[src/rtl/frame_packetizer_pkg.sv]
// frame_packetizer_pkg: shared header layout, FSM states and length helper
package frame_packetizer_pkg;
  localparam logic [7:0] HDR_MAGIC = 8'hA5;
  localparam int HDR_MAGIC_LSB = 24;
  localparam int HDR_CH_LSB = 20;
  localparam int HDR_LAST_BIT = 19;
  localparam int HDR_SEQ_LSB = 8;
  localparam int HDR_FRAG_LSB = 0;
  localparam logic [1:0] S_IDLE = 2'd0;
  localparam logic [1:0] S_START = 2'd1;
  localparam logic [1:0] S_HDR = 2'd2;
  localparam logic [1:0] S_DATA = 2'd3;
  function automatic logic [15:0] pkt_bytes(input logic [15:0] words);
    return 16'((32'(words) + 32'd1) * 32'd4);
  endfunction
endpackage

[src/rtl/frame_rr_arbiter.sv]
// frame_rr_arbiter: combinational round-robin pick starting after the last grant
module frame_rr_arbiter #(
  parameter int N_CH = 4,
  parameter int CW = 2
) (
  input  logic [N_CH-1:0] req_i,
  input  logic [CW-1:0]   last_i,
  output logic [CW-1:0]   gnt_o,
  output logic            vld_o
);
  // scan farthest to nearest so the nearest pending channel after last_i wins
  always_comb begin
    gnt_o = '0;
    vld_o = 1'b0;
    for (int i = N_CH; i >= 1; i--) begin
      if (req_i[(int'(last_i) + i) % N_CH]) begin
        gnt_o = CW'((int'(last_i) + i) % N_CH);
        vld_o = 1'b1;
      end
    end
  end
endmodule

[src/rtl/frame_packetizer.sv]
// frame_packetizer: round-robin multi-channel frame to header+payload packet stream
module frame_packetizer
  import frame_packetizer_pkg::*;
#(
  parameter int N_CH = 4,
  parameter int DW = 32,
  parameter int SIZE_W = 16,
  parameter int MAX_PKT_WORDS = 256
) (
  input  logic                   clk,
  input  logic                   rst,
  input  logic [N_CH-1:0]        i_frame_ready,
  input  logic [N_CH*SIZE_W-1:0] i_frame_size,
  input  logic [N_CH*DW-1:0]     i_in_data,
  input  logic [N_CH-1:0]        i_in_vld,
  output logic [N_CH-1:0]        o_in_rdy,
  output logic [DW-1:0]          o_out_data,
  output logic                   o_out_vld,
  input  logic                   i_out_rdy,
  output logic                   o_out_sop,
  output logic                   o_out_eop,
  output logic                   o_pkt_start,
  output logic [15:0]            o_pkt_len,
  output logic                   o_busy,
  output logic [15:0]            o_ovf_cnt
);
  localparam int CW = (N_CH > 1) ? $clog2(N_CH) : 1;
  localparam logic [SIZE_W-1:0] MAXW = SIZE_W'(MAX_PKT_WORDS);
  logic [1:0] state_q, state_d;
  logic [N_CH-1:0] pend_q, pend_d;
  logic [SIZE_W-1:0] size_q [N_CH];
  logic [7:0] seq_q [N_CH];
  logic [CW-1:0] last_q, ch_q, gnt;
  logic arb_vld;
  logic [SIZE_W-1:0] rem_q, cnt_q, fw;
  logic [7:0] frag_q;
  logic lastf_q;
  logic [15:0] len_q, ovf_q, ovf_d;
  logic [4:0] n_lost;
  logic [16:0] ovf_sum;
  logic hs, lastw;
  logic [31:0] hdr;

  frame_rr_arbiter #(.N_CH(N_CH), .CW(CW)) u_arb (
    .req_i(pend_q), .last_i(last_q), .gnt_o(gnt), .vld_o(arb_vld)
  );

  assign fw = (rem_q > MAXW) ? MAXW : rem_q;
  assign hs = (state_q == S_DATA) && i_in_vld[ch_q] && i_out_rdy;
  assign lastw = (cnt_q == SIZE_W'(1));

  // next state, pending bookkeeping and saturating overflow count
  always_comb begin
    unique case (state_q)
      S_IDLE:  state_d = (arb_vld && size_q[gnt] != '0) ? S_START : S_IDLE;
      S_START: state_d = S_HDR;
      S_HDR:   state_d = i_out_rdy ? S_DATA : S_HDR;
      default: state_d = !(hs && lastw) ? S_DATA : (rem_q != SIZE_W'(1) ? S_START : S_IDLE);
    endcase
    pend_d = pend_q | i_frame_ready;
    if (state_q == S_IDLE && arb_vld) pend_d[gnt] = 1'b0;
    n_lost = '0;
    for (int c = 0; c < N_CH; c++) n_lost = n_lost + 5'(pend_q[c] & i_frame_ready[c]);
    ovf_sum = {1'b0, ovf_q} + 17'(n_lost);
    ovf_d = ovf_sum[16] ? 16'hFFFF : ovf_sum[15:0];
  end

  // header word assembled from the packed field positions
  always_comb begin
    hdr = '0;
    hdr[HDR_MAGIC_LSB +: 8] = HDR_MAGIC;
    hdr[HDR_CH_LSB +: 4] = 4'(ch_q);
    hdr[HDR_LAST_BIT] = lastf_q;
    hdr[HDR_SEQ_LSB +: 8] = seq_q[ch_q];
    hdr[HDR_FRAG_LSB +: 8] = frag_q;
  end

  // output stream: header in HDR, direct source pass-through in DATA
  always_comb begin
    o_busy = state_q != S_IDLE;
    o_pkt_start = state_q == S_START;
    o_pkt_len = o_pkt_start ? pkt_bytes(16'(fw)) : len_q;
    o_out_sop = state_q == S_HDR;
    o_out_vld = o_out_sop || (state_q == S_DATA && i_in_vld[ch_q]);
    o_out_eop = state_q == S_DATA && i_in_vld[ch_q] && lastw;
    o_out_data = (state_q == S_DATA) ? i_in_data[ch_q*DW +: DW] : (o_out_sop ? hdr : '0);
    o_in_rdy = '0;
    o_in_rdy[ch_q] = state_q == S_DATA && i_out_rdy;
    o_ovf_cnt = ovf_q;
  end

  // state, per-channel capture, grant loading and fragment counters
  always_ff @(posedge clk) begin
    if (rst) begin
      state_q <= S_IDLE;
      pend_q <= '0;
      last_q <= CW'(N_CH - 1);
      ch_q <= '0;
      rem_q <= '0;
      cnt_q <= '0;
      frag_q <= '0;
      lastf_q <= 1'b0;
      len_q <= '0;
      ovf_q <= '0;
      for (int c = 0; c < N_CH; c++) begin
        size_q[c] <= '0;
        seq_q[c] <= '0;
      end
    end else begin
      state_q <= state_d;
      pend_q <= pend_d;
      ovf_q <= ovf_d;
      for (int c = 0; c < N_CH; c++)
        if (i_frame_ready[c] && !pend_q[c]) size_q[c] <= i_frame_size[c*SIZE_W +: SIZE_W];
      if (state_q == S_IDLE && arb_vld) begin
        last_q <= gnt;
        ch_q <= gnt;
        rem_q <= size_q[gnt];
        frag_q <= '0;
      end
      if (state_q == S_START) begin
        cnt_q <= fw;
        lastf_q <= rem_q <= MAXW;
        len_q <= pkt_bytes(16'(fw));
      end
      if (hs) begin
        cnt_q <= cnt_q - SIZE_W'(1);
        rem_q <= rem_q - SIZE_W'(1);
        if (lastw && rem_q != SIZE_W'(1)) frag_q <= frag_q + 8'd1;
        if (lastw && rem_q == SIZE_W'(1)) seq_q[ch_q] <= seq_q[ch_q] + 8'd1;
      end
    end
  end
endmodule
[config.mk]
export PLATFORM = ihp-sg13g2
export DESIGN_NAME = frame_packetizer
export DESIGN_NICKNAME = d
export VERILOG_FILES = /design/src/rtl/frame_packetizer_pkg.sv /design/src/rtl/frame_rr_arbiter.sv /design/src/rtl/frame_packetizer.sv
export SDC_FILE = /design/constraint.sdc
export NUM_CORES = 1
export LEC_CHECK = 0
export BUFFER_PORTS_ARGS = -buffer_cell sg13g2_buf_4
export CAP_MARGIN = 10
export CORE_AREA = 30 30 259 262
export DETAILED_ROUTE_END_ITERATION = 16
export DIE_AREA = 0 0 289 292
export GPL_TIMING_DRIVEN = 0
export PLACE_DENSITY = 0.7
export SLEW_MARGIN = 15
export SYNTH_ARGS = -nofsm -noshare
export SYNTH_HDL_FRONTEND = slang
export SYNTH_HIERARCHICAL = 1
export SYNTH_SLANG_ARGS = --single-unit
[constraint.sdc]
create_clock -name clk -period 4.31 [get_ports clk]
set_input_delay 0.2155 -clock clk [delete_from_list [all_inputs] [get_ports clk]]
set_output_delay 0.2155 -clock clk [all_outputs]
set_load 0.05 [all_outputs]
[Word level (Yosys, flattened, before mapping)]
Memory sizes are Yosys's and may differ from the RTL's. A register that Yosys moved wholly into a read port is not among the register bits.
Cells that the tools add are included.
Widths: inputs -> output; s select.
Storage, ports and cells
  register bits: 83
  latch bits: 0
  bits in writable memories: 96
  memory bits (read-only): 0
  bits of input ports: 203
  output and inout bits: 73
  logic and storage cells: 159
  memories kept: 2
Operators by class
  add/subtract/negate cells: 13
  $mul: 0
  div/mod/pow operators: 0
  order comparisons: 10
  equal/unequal tests: 6
  shift operators: 1
  multiplexer cells: 71
  bitwise logic cells: 16
  reduce and logical (&&, ||, !) cells: 30
Memory list
  size_q: words 4, width 16, rd ports 1, clocked after memory_dff 0, write ports 4, RTL line frame_packetizer.sv:31  | logic [SIZE_W-1:0] size_q [N_CH];
  seq_q: words 4, width 8, rd ports 1, clocked after memory_dff 1, write ports 4, RTL line frame_packetizer.sv:32  | logic [7:0] seq_q [N_CH];
Operators by type and width (number)
  $mux 16: 11
  $shiftx 128x8->32: 1
  $mux 32: 2
  $mux 1: 37
  $eq 16x1->1 const B: 2
  $mux 8: 4
  $sub 16x1->16 const B: 2
  $add 16x4->17: 1
  $add 8x1->8 const B: 2
  $gt 16x9->1 const B: 1
  $le 16x9->1 const B: 1
  $lt 3x4->1 const B: 4
  $mux 2: 8
  $ne 16x1->1 const B: 1
  $reduce_bool 16->1: 1
  $logic_and 1x1->1: 15
  $add 14x1->14 const B: 1
  $bmux 1 s2: 5
  $and 4x4->4: 2
  $reduce_or 2->1: 4
  $reduce_or 8->1: 1
  $lt 2x3->1 const B: 2
  $pmux 2 s3: 1
  $reduce_bool 2->1: 3
  18 further kinds: 35

[Logic depth before layout (Yosys ltp)]
Gate-level depths: netlist of run 1.
  depth after elaboration: 17
  depth in mapped cells: 10
  gate-level depth less buffers: 8

[By module]
Netlist of run 1, hierarchy kept.
Modules (own cells, without submodules)
  frame_packetizer: times used 1, cells an instance 1191, area each 19524.3 um^2, sequential area each 8867.0 um^2
  frame_rr_arbiter: times used 1, cells an instance 15, area each 141.5 um^2, sequential area each 0.0 um^2

[Worst setup path after synthesis of run 1]
OpenSTA, ideal clock, no wires.
  kind: reg2reg
  from: reg pend_q[3]
  to: reg state_q[0]
  setup time: 0.122 ns
  data arrival time: 1.587 ns
  data required time: 4.188 ns
  path slack: 2.601 ns
  stages on the path, launching flop included: 11
  path buffers: 2
  clock period less this slack: 1.709 ns
  cells stage by stage: dfrbpq_1 -> nor2b_1 -> a21oi_1 -> a21oi_1 -> buf_2 -> buf_1 -> mux4_1 -> nor4_1 -> nand4_1 -> nand3_1 -> o21ai_1
Between the ends
  cells in the longest elaborated chain, start to end: 12
  elaborated cells between the ends (all ways): 25
  those cells by class: mux: 22; reduce/logical: 2; memory: 1
RTL lines
  start: declaration: RTL line frame_packetizer.sv:30  | logic [N_CH-1:0] pend_q, pend_d;
  start signal: assignment: RTL line frame_packetizer.sv:111  | pend_q <= pend_d;
  $bmux 1 s2: RTL line frame_rr_arbiter.sv:16  | if (req_i[(int'(last_i) + i) % N_CH]) begin
  $mux 1 (implied by the code) (2 in series): RTL line frame_rr_arbiter.sv:16
  $mux 2 (3 in series): RTL line frame_rr_arbiter.sv:16
  $mux 2 (*): RTL line frame_rr_arbiter.sv:16
  net gnt[1]: RTL line frame_packetizer.sv:33  | logic [CW-1:0] last_q, ch_q, gnt;
  $mem_v2 4x16 (*)
  $reduce_bool 16->1 (*): RTL line frame_packetizer.sv:55  | S_IDLE: state_d = (arb_vld && size_q[gnt] != '0) ? S_START : S_IDLE;
  $logic_and 1x1->1 (*): RTL line frame_packetizer.sv:55
  $mux 1 (*): RTL line frame_packetizer.sv:55
  $pmux 2 s3 (*): RTL line frame_packetizer.sv:54  | unique case (state_q)
  end signal: assignment: RTL line frame_packetizer.sv:110  | state_q <= state_d;
  end: declaration: RTL line frame_packetizer.sv:29  | logic [1:0] state_q, state_d;
Mark *: on every way through the listed nets, which the timed path passes. The rest lies on a longest branch. The select of a mux whose other input is x is not followed.
A chain may end at the register's enable or synchronous reset.

[Worst setup path in the final report of run 1]
Ends and elaborated chain as after synthesis.

==> results of run 1 <==
synth_stat cells, drive strengths merged:
cell type,instances
a21oi,139
dfrbpq,181
or2,5
nand2,187
nand3,34
nor2,119
tiehi,1
nor4,27
a22oi,12
nor3,50
o21ai,41
and4,3
or4,1
nand4,12
buf,119
xor2,8
xnor2,16
and2,26
nand3b,8
or3,5
a221oi,15
nand2b,21
inv,34
nor2b,61
mux4,56
a21o,3
mux2,7
and3,15
worst paths after layout:
path / start / end / cells after the start
setup / recovery: pend_q[3] / state_q[0] / 12
hold / removal: i_frame_size[61] / size_q[3][13] / 3
hold reg to reg: size_q[3][11] / size_q[3][11] / 2
setup reg to reg: pend_q[3] / state_q[0] / 12
logic make-up after synthesis:
family	after synthesis	share of synthesized area, %
other	1	0.0369
XOR/XNOR	24	1.77
buffers and inverters	153	5.82
AND/OR/NAND/NOR	574	25.5
multiplexers	63	11.5
flip-flops	181	45.1
AO/OA/AOI/OAI	210	10.3
layout make-up:
| cell class | count | area, µm² |
|---|---|---|
| multi-input cells | 871 | 9650 |
| clock inverters | 11 | 59.9 |
| flip-flops and latches | 181 | 8870 |
| repair buffers | 394 | 5350 |
| inverters | 34 | 185 |
| clock buffers | 49 | 1500 |
| tie cells | 181 | 1310 |
| plain buffers | 119 | 960 |
| fillers | 2907 | 24800 |
sequential cells by signal, summed over array words and instances (netlist names), named ones only:
| name | count |
|---|---|
| ch_q | 2 |
| cnt_q | 16 |
| frag_q | 8 |
| last_q | 2 |
| lastf_q | 1 |
| len_q | 16 |
| o_ovf_cnt | 16 |
| pend_q | 4 |
| rem_q | 16 |
| seq_q | 32 |
| size_q | 64 |
| state_q | 2 |
per-stage QoR:
step                cell area, µm²  util [%]
floorplan                    21000         -
global placement             24900      47.2
detailed placement           25400      48.2
CTS                          27500      52.1
global route                 27900      52.9
finish                       27900      52.9
power by group through the flow:
stage          clock [W]  sequential (W)  combinational (W)
2_1_floorplan          0         0.00257            0.00131
3_3_place_gp           0         0.00258            0.00185
3_5_place_dp           0         0.00258            0.00193
4_1_cts          0.00169         0.00256            0.00196
5_1_grt          0.00177         0.00257            0.00212
6_report         0.00168         0.00256            0.00199
worst register-to-register path, stage by stage (launching register included):
cell      delay [ns]
dfrbpq_1        0.23
nor2b_1         0.14
a21oi_1         0.08
a21oi_1         0.09
buf_2           0.15
buf_1           0.35
buf_1           0.25
buf_1           0.32
mux4_1          0.36
nor4_1          0.19
nand4_1         0.20
nand3_1         0.13
o21ai_1         0.06
routing by layer:
| layer | track usage, % | vias up | wire (µm) |
|---|---|---|---|
| Metal2 | 19.7 | 4926 | 28800 |
| Metal1 | - | 5456 | - |
| Metal5 | 0 | - | 0 |
| Metal4 | 0.269 | 0 | 1440 |
| Metal3 | 15.2 | 223 | 27800 |
==> impl_metrics.json, run 1 <==
{
  "grt_overflow_total": 0,
  "clk_path_buf_depth": 3,
  "syn_area_per_cell_um2": 16.3,
  "cts_max_level": 5,
  "port_buffers": 270,
  "ys.warnings.count": 4,
  "p_int_w": 0.00453,
  "rsz0062_at_grt": "no",
  "drt_wl_total_um": 58000,
  "drc": 0,
  "ant_nets": 0,
  "instances_no_fill": 1840,
  "crit_chain": "nor2b_1 -> a21oi_1 -> a21oi_1 -> buf_2 -> buf_1 -> buf_1 -> buf_1 -> mux4_1 -> nor4_1 -> nand4_1 -> nand3_1 -> o21ai_1",
  "place_inst": 1722,
  "p_total_w": 0.00623,
  "clkPwrFrac_pct": 27.0,
  "layout_common_cells": "buf_4, nand2_1, dfrbpq_1, tiehi, buf_1",
  "whs_ns": 0.0226,
  "post-place-ws_ns": 1.68,
  "path_class": "flop to flop",
  "synth_top_area_share_pct": 45.1,
  "clk_pin_slew_ns": 0.03,
  "ir_worst_vdd_mv": 18.2,
  "tightest_slew_ns": 0.431,
  "layout_commonest_cell": "buf_4",
  "failed_checks": "max-fanout violations",
  "cp_num_buf_inv": 4,
  "critPathMostFrequentCell": "buf_1",
  "slew_headroom_pct": 82.8,
  "place.gp.congestion": 0.637,
  "insertion_delay_ns": 0.38,
  "cts-root-buf": "buf_8",
  "areaGrowthSynthToFinish_pct": 41.8,
  "core_area_mm2": 0.0527,
  "post-cts-setup-buffers": 0,
  "cts_resized": 0,
  "antenna_found_initial": 0,
  "p_sw_share_pct": 27.2,
  "cts_tree": "done",
  "crit_family": "buffers and inverters",
  "start_util_pct": 37.3,
  "crit_path_end_kind": "flop",
  "io_pins": 276,
  "fmax_mhz": 373,
  "grt_pass1_wl_um": 83100,
  "run_status": "finished with violations",
  "die_w_um": 289,
  "path_max_fanout": 8,
  "cts_buffers": 49,
  "routedWlPerCell_um": 31.5,
  "p_seq_share_pct": 41.1,
  "die_y_um": 292,
  "cp.required_ns": 4.55,
  "dpl.hpwl_um": 47200,
  "maxCapViolations": 0,
  "finalHoldViolCount": 0,
  "setup_violations": 0,
  "critPathLaunchType": "flop",
  "drtIter0Drc": 547,
  "dieArea_mm2": 0.0844,
  "arrival_ns": 2.92,
  "hold_buffers": 32,
  "leakage_nw": 1750,
  "finClkSkew_ns": 0.0214,
  "final_max_slew_viol_count": 0,
  "grt_max_degree": 17,
  "vias_per_cell": 5.76,
  "fin_crit_sh_pct": 62.2,
  "ys_seq_area_share_pct": 45.1,
  "num_rows": 61,
  "critPathMaxStageDelay_ns": 0.36,
  "drive_above_1_share_pct": 19.9,
  "slowest_stage": "mux4_1",
  "ys_ff_latch": 181,
  "drv_fanout": 1,
  "synth_top_cell_by_area": "dfrbpq_1",
  "syn_area_mm2": 0.0197,
  "dr.pass1.iters": 4,
  "grtUsageTotal_pct": 8.69,
  "hold_path_class": "input pin to flop",
  "via_count": 10600,
  "worst_slack_ns": 1.63,
  "synth_cell_type_count": 36,
  "netlist_instances": 1206,
  "antenna_cells": 0,
  "grt_pass1_vias": 11000,
  "power.switching_w": 0.00169,
  "yosys-top-cells-area": "dfrbpq_1, mux4_1, nand2_1",
  "setup_tns_ns": 0,
  "clock-sinks": 181,
  "power_density_mw_per_mm2": 223,
  "pwr-share-comb_pct": 31.9,
  "min_period_ns": 2.68,
  "final_nets": 2034,
  "tap_cells": 0,
  "r2r_slack_ns": 1.63
}
Note: power is estimated with default switching activity, not from simulation.
==> inputs of run 2 (changes only) <==
Settings changed: ABC_AREA set to 1, CORE_AREA 30 30 259 262 to 30 30 252 255, DIE_AREA 0 0 289 292 to 0 0 282 285, PLACE_DENSITY 0.7 to 0.71.
Clock period 4.31 ns to 2.7 ns, I/O delays scaled along.
==> run 2 against run 1 <==
  * The run still ends with max-fanout violations unresolved
  * Final cell count up 6.5%
  * Count of clock-buffer cells in the layout stayed put
  * Die area down 4.8%
  * Largest power group unchanged
  * Clock skew fell by 0.016 ns
  * Wire length down 2.0%
  * Sequential power up 64%
  * First-iteration DRC count up 22%
  * Total power grew 67%
  * Flip-flop and latch count unchanged
  * Global-route usage rose by 0.54 points
  * Via count rose by 4.9%
  * Critical endpoint is now o_ovf_cnt[11]
==> impl_metrics.json, run 2 <==
{
  "run_status": "finished with violations",
  "failed_checks": "max-fanout violations",
  "yosys-top-cells-area": "dfrbpq_1, nand2_1, o21ai_1",
  "grtUsageTotal_pct": 9.23,
  "grt_overflow_total": 0,
  "largest-register": "size_q",
  "dieArea_mm2": 0.0804,
  "antenna_found_initial": 0,
  "layout_common_cells": "buf_4, nand2_1, inv_1",
  "final_max_slew_viol_count": 0,
  "grt_max_degree": 17,
  "antenna_cells": 0,
  "finClkSkew_ns": 0.00561,
  "io_pins": 276,
  "leakage_nw": 1590,
  "setup_tns_ns": 0,
  "die_w_um": 282,
  "drc": 0,
  "whs_ns": 0.0544,
  "ir_worst_vdd_mv": 18.0,
  "grt_pass1_wl_um": 84400,
  "worstReg2RegStart": "pend_q[0]",
  "cts-root-buf": "buf_8",
  "via_count": 11100,
  "place.gp.congestion": 0.636,
  "cp.required_ns": 2.94,
  "syn_area_mm2": 0.0185,
  "ys_ff_latch": 181,
  "hold_end": "seq_q[3][2]",
  "min_period_ns": 2.49,
  "synth_top_cell_by_area": "dfrbpq_1",
  "crit_family": "simple AND/OR/NAND/NOR gates",
  "setup_violations": 0,
  "tightest_slew_ns": 0.459,
  "yosys-top-cells-count": "nand2_1, inv_1, dfrbpq_1",
  "grt_pass1_vias": 11200,
  "num_rows": 59,
  "dr.pass1.iters": 5,
  "cts_tree": "done",
  "slowest_stage": "dfrbpq_1",
  "power_density_mw_per_mm2": 387,
  "final_nets": 2154,
  "maxCapViolations": 0,
  "layout_commonest_cell": "buf_4",
  "path_class": "flop to flop",
  "routedWlPerCell_um": 29.0,
  "critPathMostFrequentCell": "nor3_2",
  "critPathMaxStageDelay_ns": 0.26,
  "ys.flop_type": "dfrbpq_1",
  "fmax_mhz": 402,
  "drtIter0Drc": 666,
  "dpl.hpwl_um": 46300,
  "tap_cells": 0,
  "synth_cell_type_count": 33,
  "ys_seq_area_share_pct": 48.0,
  "drt_wl_total_um": 56800,
  "path_max_fanout": 8,
  "ys.warnings.count": 4,
  "fillCellCount": 2786,
  "clock-sinks": 181,
  "start_util_pct": 37.4,
  "crit_chain": "nand3_1 -> inv_1 -> a21oi_1 -> xnor2_1 -> nor2b_2 -> nor2b_2 -> nor3_2 -> nand4_1 -> nor3_2 -> nand4_1 -> nor3_2 -> nand3_1 -> buf_4 -> buf_16 -> buf_1 -> a21oi_2",
  "cp-startpoint": "pend_q[0]",
  "core_area_mm2": 0.0495,
  "syn_area_per_cell_um2": 14.1,
  "yosysMostFrequentCell": "nand2_1",
  "critPathLaunchType": "flop",
  "clk_path_buf_depth": 3,
  "areaGrowthSynthToFinish_pct": 45.6,
  "largest_reg_flops": 64,
  "arrival_ns": 2.73,
  "finalHoldViolCount": 0,
  "crit_cells": 16,
  "cp_num_buf_inv": 4,
  "cts_max_level": 5,
  "vias_per_cell": 5.68,
  "r2r_end": "o_ovf_cnt[11]",
  "port_buffers": 275,
  "netlist_instances": 1314,
  "drive_above_1_share_pct": 18.8,
  "r2r_cells": 16,
  "drv_fanout": 1,
  "cts_buffers": 49,
  "slew_headroom_pct": 81.7,
  "ant_nets": 0,
  "die_y_um": 285,
  "min_from": "rst",
  "r2r_slack_ns": 0.21,
  "top_regs": "size_q: 64 flops, seq_q: 32 flops",
  "synth_top_area_share_pct": 48.0,
  "crit_path_end_kind": "flop",
  "clk_pin_slew_ns": 0.03,
  "fin_crit_sh_pct": 92.2,
  "hold_path_class": "input pin to flop",
  "insertion_delay_ns": 0.37,
  "hold_path_depth": 4
}
-- run 2: changes by cell type after synthesis, moves of 15 or more --
cell / delta
a21o_1: +21
a21oi_1: -26
a22oi_1: +82
and2_1: -16
buf_1: -26
buf_2: -19
inv_1: +153
mux4_1: -56
nand2_1: +28
nor2_1: -22
nor2b_1: -50
nor3_1: -15
o21ai_1: +105
-- run 2: how the worst max path moves through the flow --
stage | end | slack (ns)
CTS | o_ovf_cnt[4] | 0.1
global route | o_ovf_cnt[11] | -0.06
floorplan | o_ovf_cnt[10] | 0.58
detailed placement | o_ovf_cnt[4] | 0.12
global placement | state_q[0] | 0.39
finish | o_ovf_cnt[11] | 0.21
-- run 2: worst register-to-register path, stage delays in order, from the launching register on --
cell and delay, ns:
dfrbpq_1 0.26, nand3_1 0.15, inv_1 0.05, a21oi_1 0.05, xnor2_1 0.14, nor2b_2 0.15
nor2b_2 0.07, nor3_2 0.12, nand4_1 0.20, nor3_2 0.17, nand4_1 0.23, nor3_2 0.17
nand3_1 0.11, buf_4 0.13, buf_16 0.08, buf_1 0.20, a21oi_2 0.09
-- run 2: repair_timing --
item,4_1_cts,5_1_grt
hold endpoints to repair,68,0
gates resized for setup,0,3
hold buffers,68,0
setup buffers,0,3
setup endpoints to repair,0,15
-- run 2: cell families (layout without fill, tap and decap cells) --
| family | Yosys count | after routing | share of synthesized area, % |
|---|---|---|---|
| AO/OA/AOI/OAI | 398 | 398 | 21.6 |
| flip-flops | 181 | 181 | 48.0 |
| XOR/XNOR | 20 | 20 | 1.57 |
| AND/OR/NAND/NOR | 454 | 454 | 20.0 |
| other | 1 | 181 | 0.0393 |
| buffers and inverters | 260 | 726 | 8.89 |
-- run 2: cell type report --
cell class,count,area (µm²),area share (%)
Tie cell,181,1310,4.88
Sequential cell,181,8870,32.9
Timing Repair Buffer,406,5560,20.7
Multi-Input combinational cell,872,7970,29.6
Clock buffer,49,1500,5.59
Inverter,189,1040,3.88
Buffer,71,599,2.22
Clock inverter,11,59.9,0.222
-- run 2: metrics by stage --
stage                     utilization [%]  std cells  setup WS (ns)  total power, W  area [µm²]
final                                54.4       1960          0.210          0.0104       26900
after CTS                            54.4       1957         0.0964          0.0104       26900
after global routing                 54.4       1960        -0.0575          0.0109       26900
after detailed placement             49.0       1829          0.115         0.00768       24200
after global placement               48.1       1769          0.385         0.00744       23800
after floorplan                         -       1494          0.584         0.00630       19800
-- run 2: report_power, final --
part | switching [W] | total [W] | internal (W)
combinational | 0.00238 | 0.00357 | 0.00119
clock | 0.000876 | 0.00265 | 0.00177
sequential | 0.000146 | 0.00420 | 0.00405
total | 0.00340 | 0.0104 | 0.00701
-- run 2: metal layers --
layer	global-route usage [%]	routed length, µm
Metal2	22.6	28800
Metal3	14.8	25800
Metal4	0.304	2290
Metal5	0	13
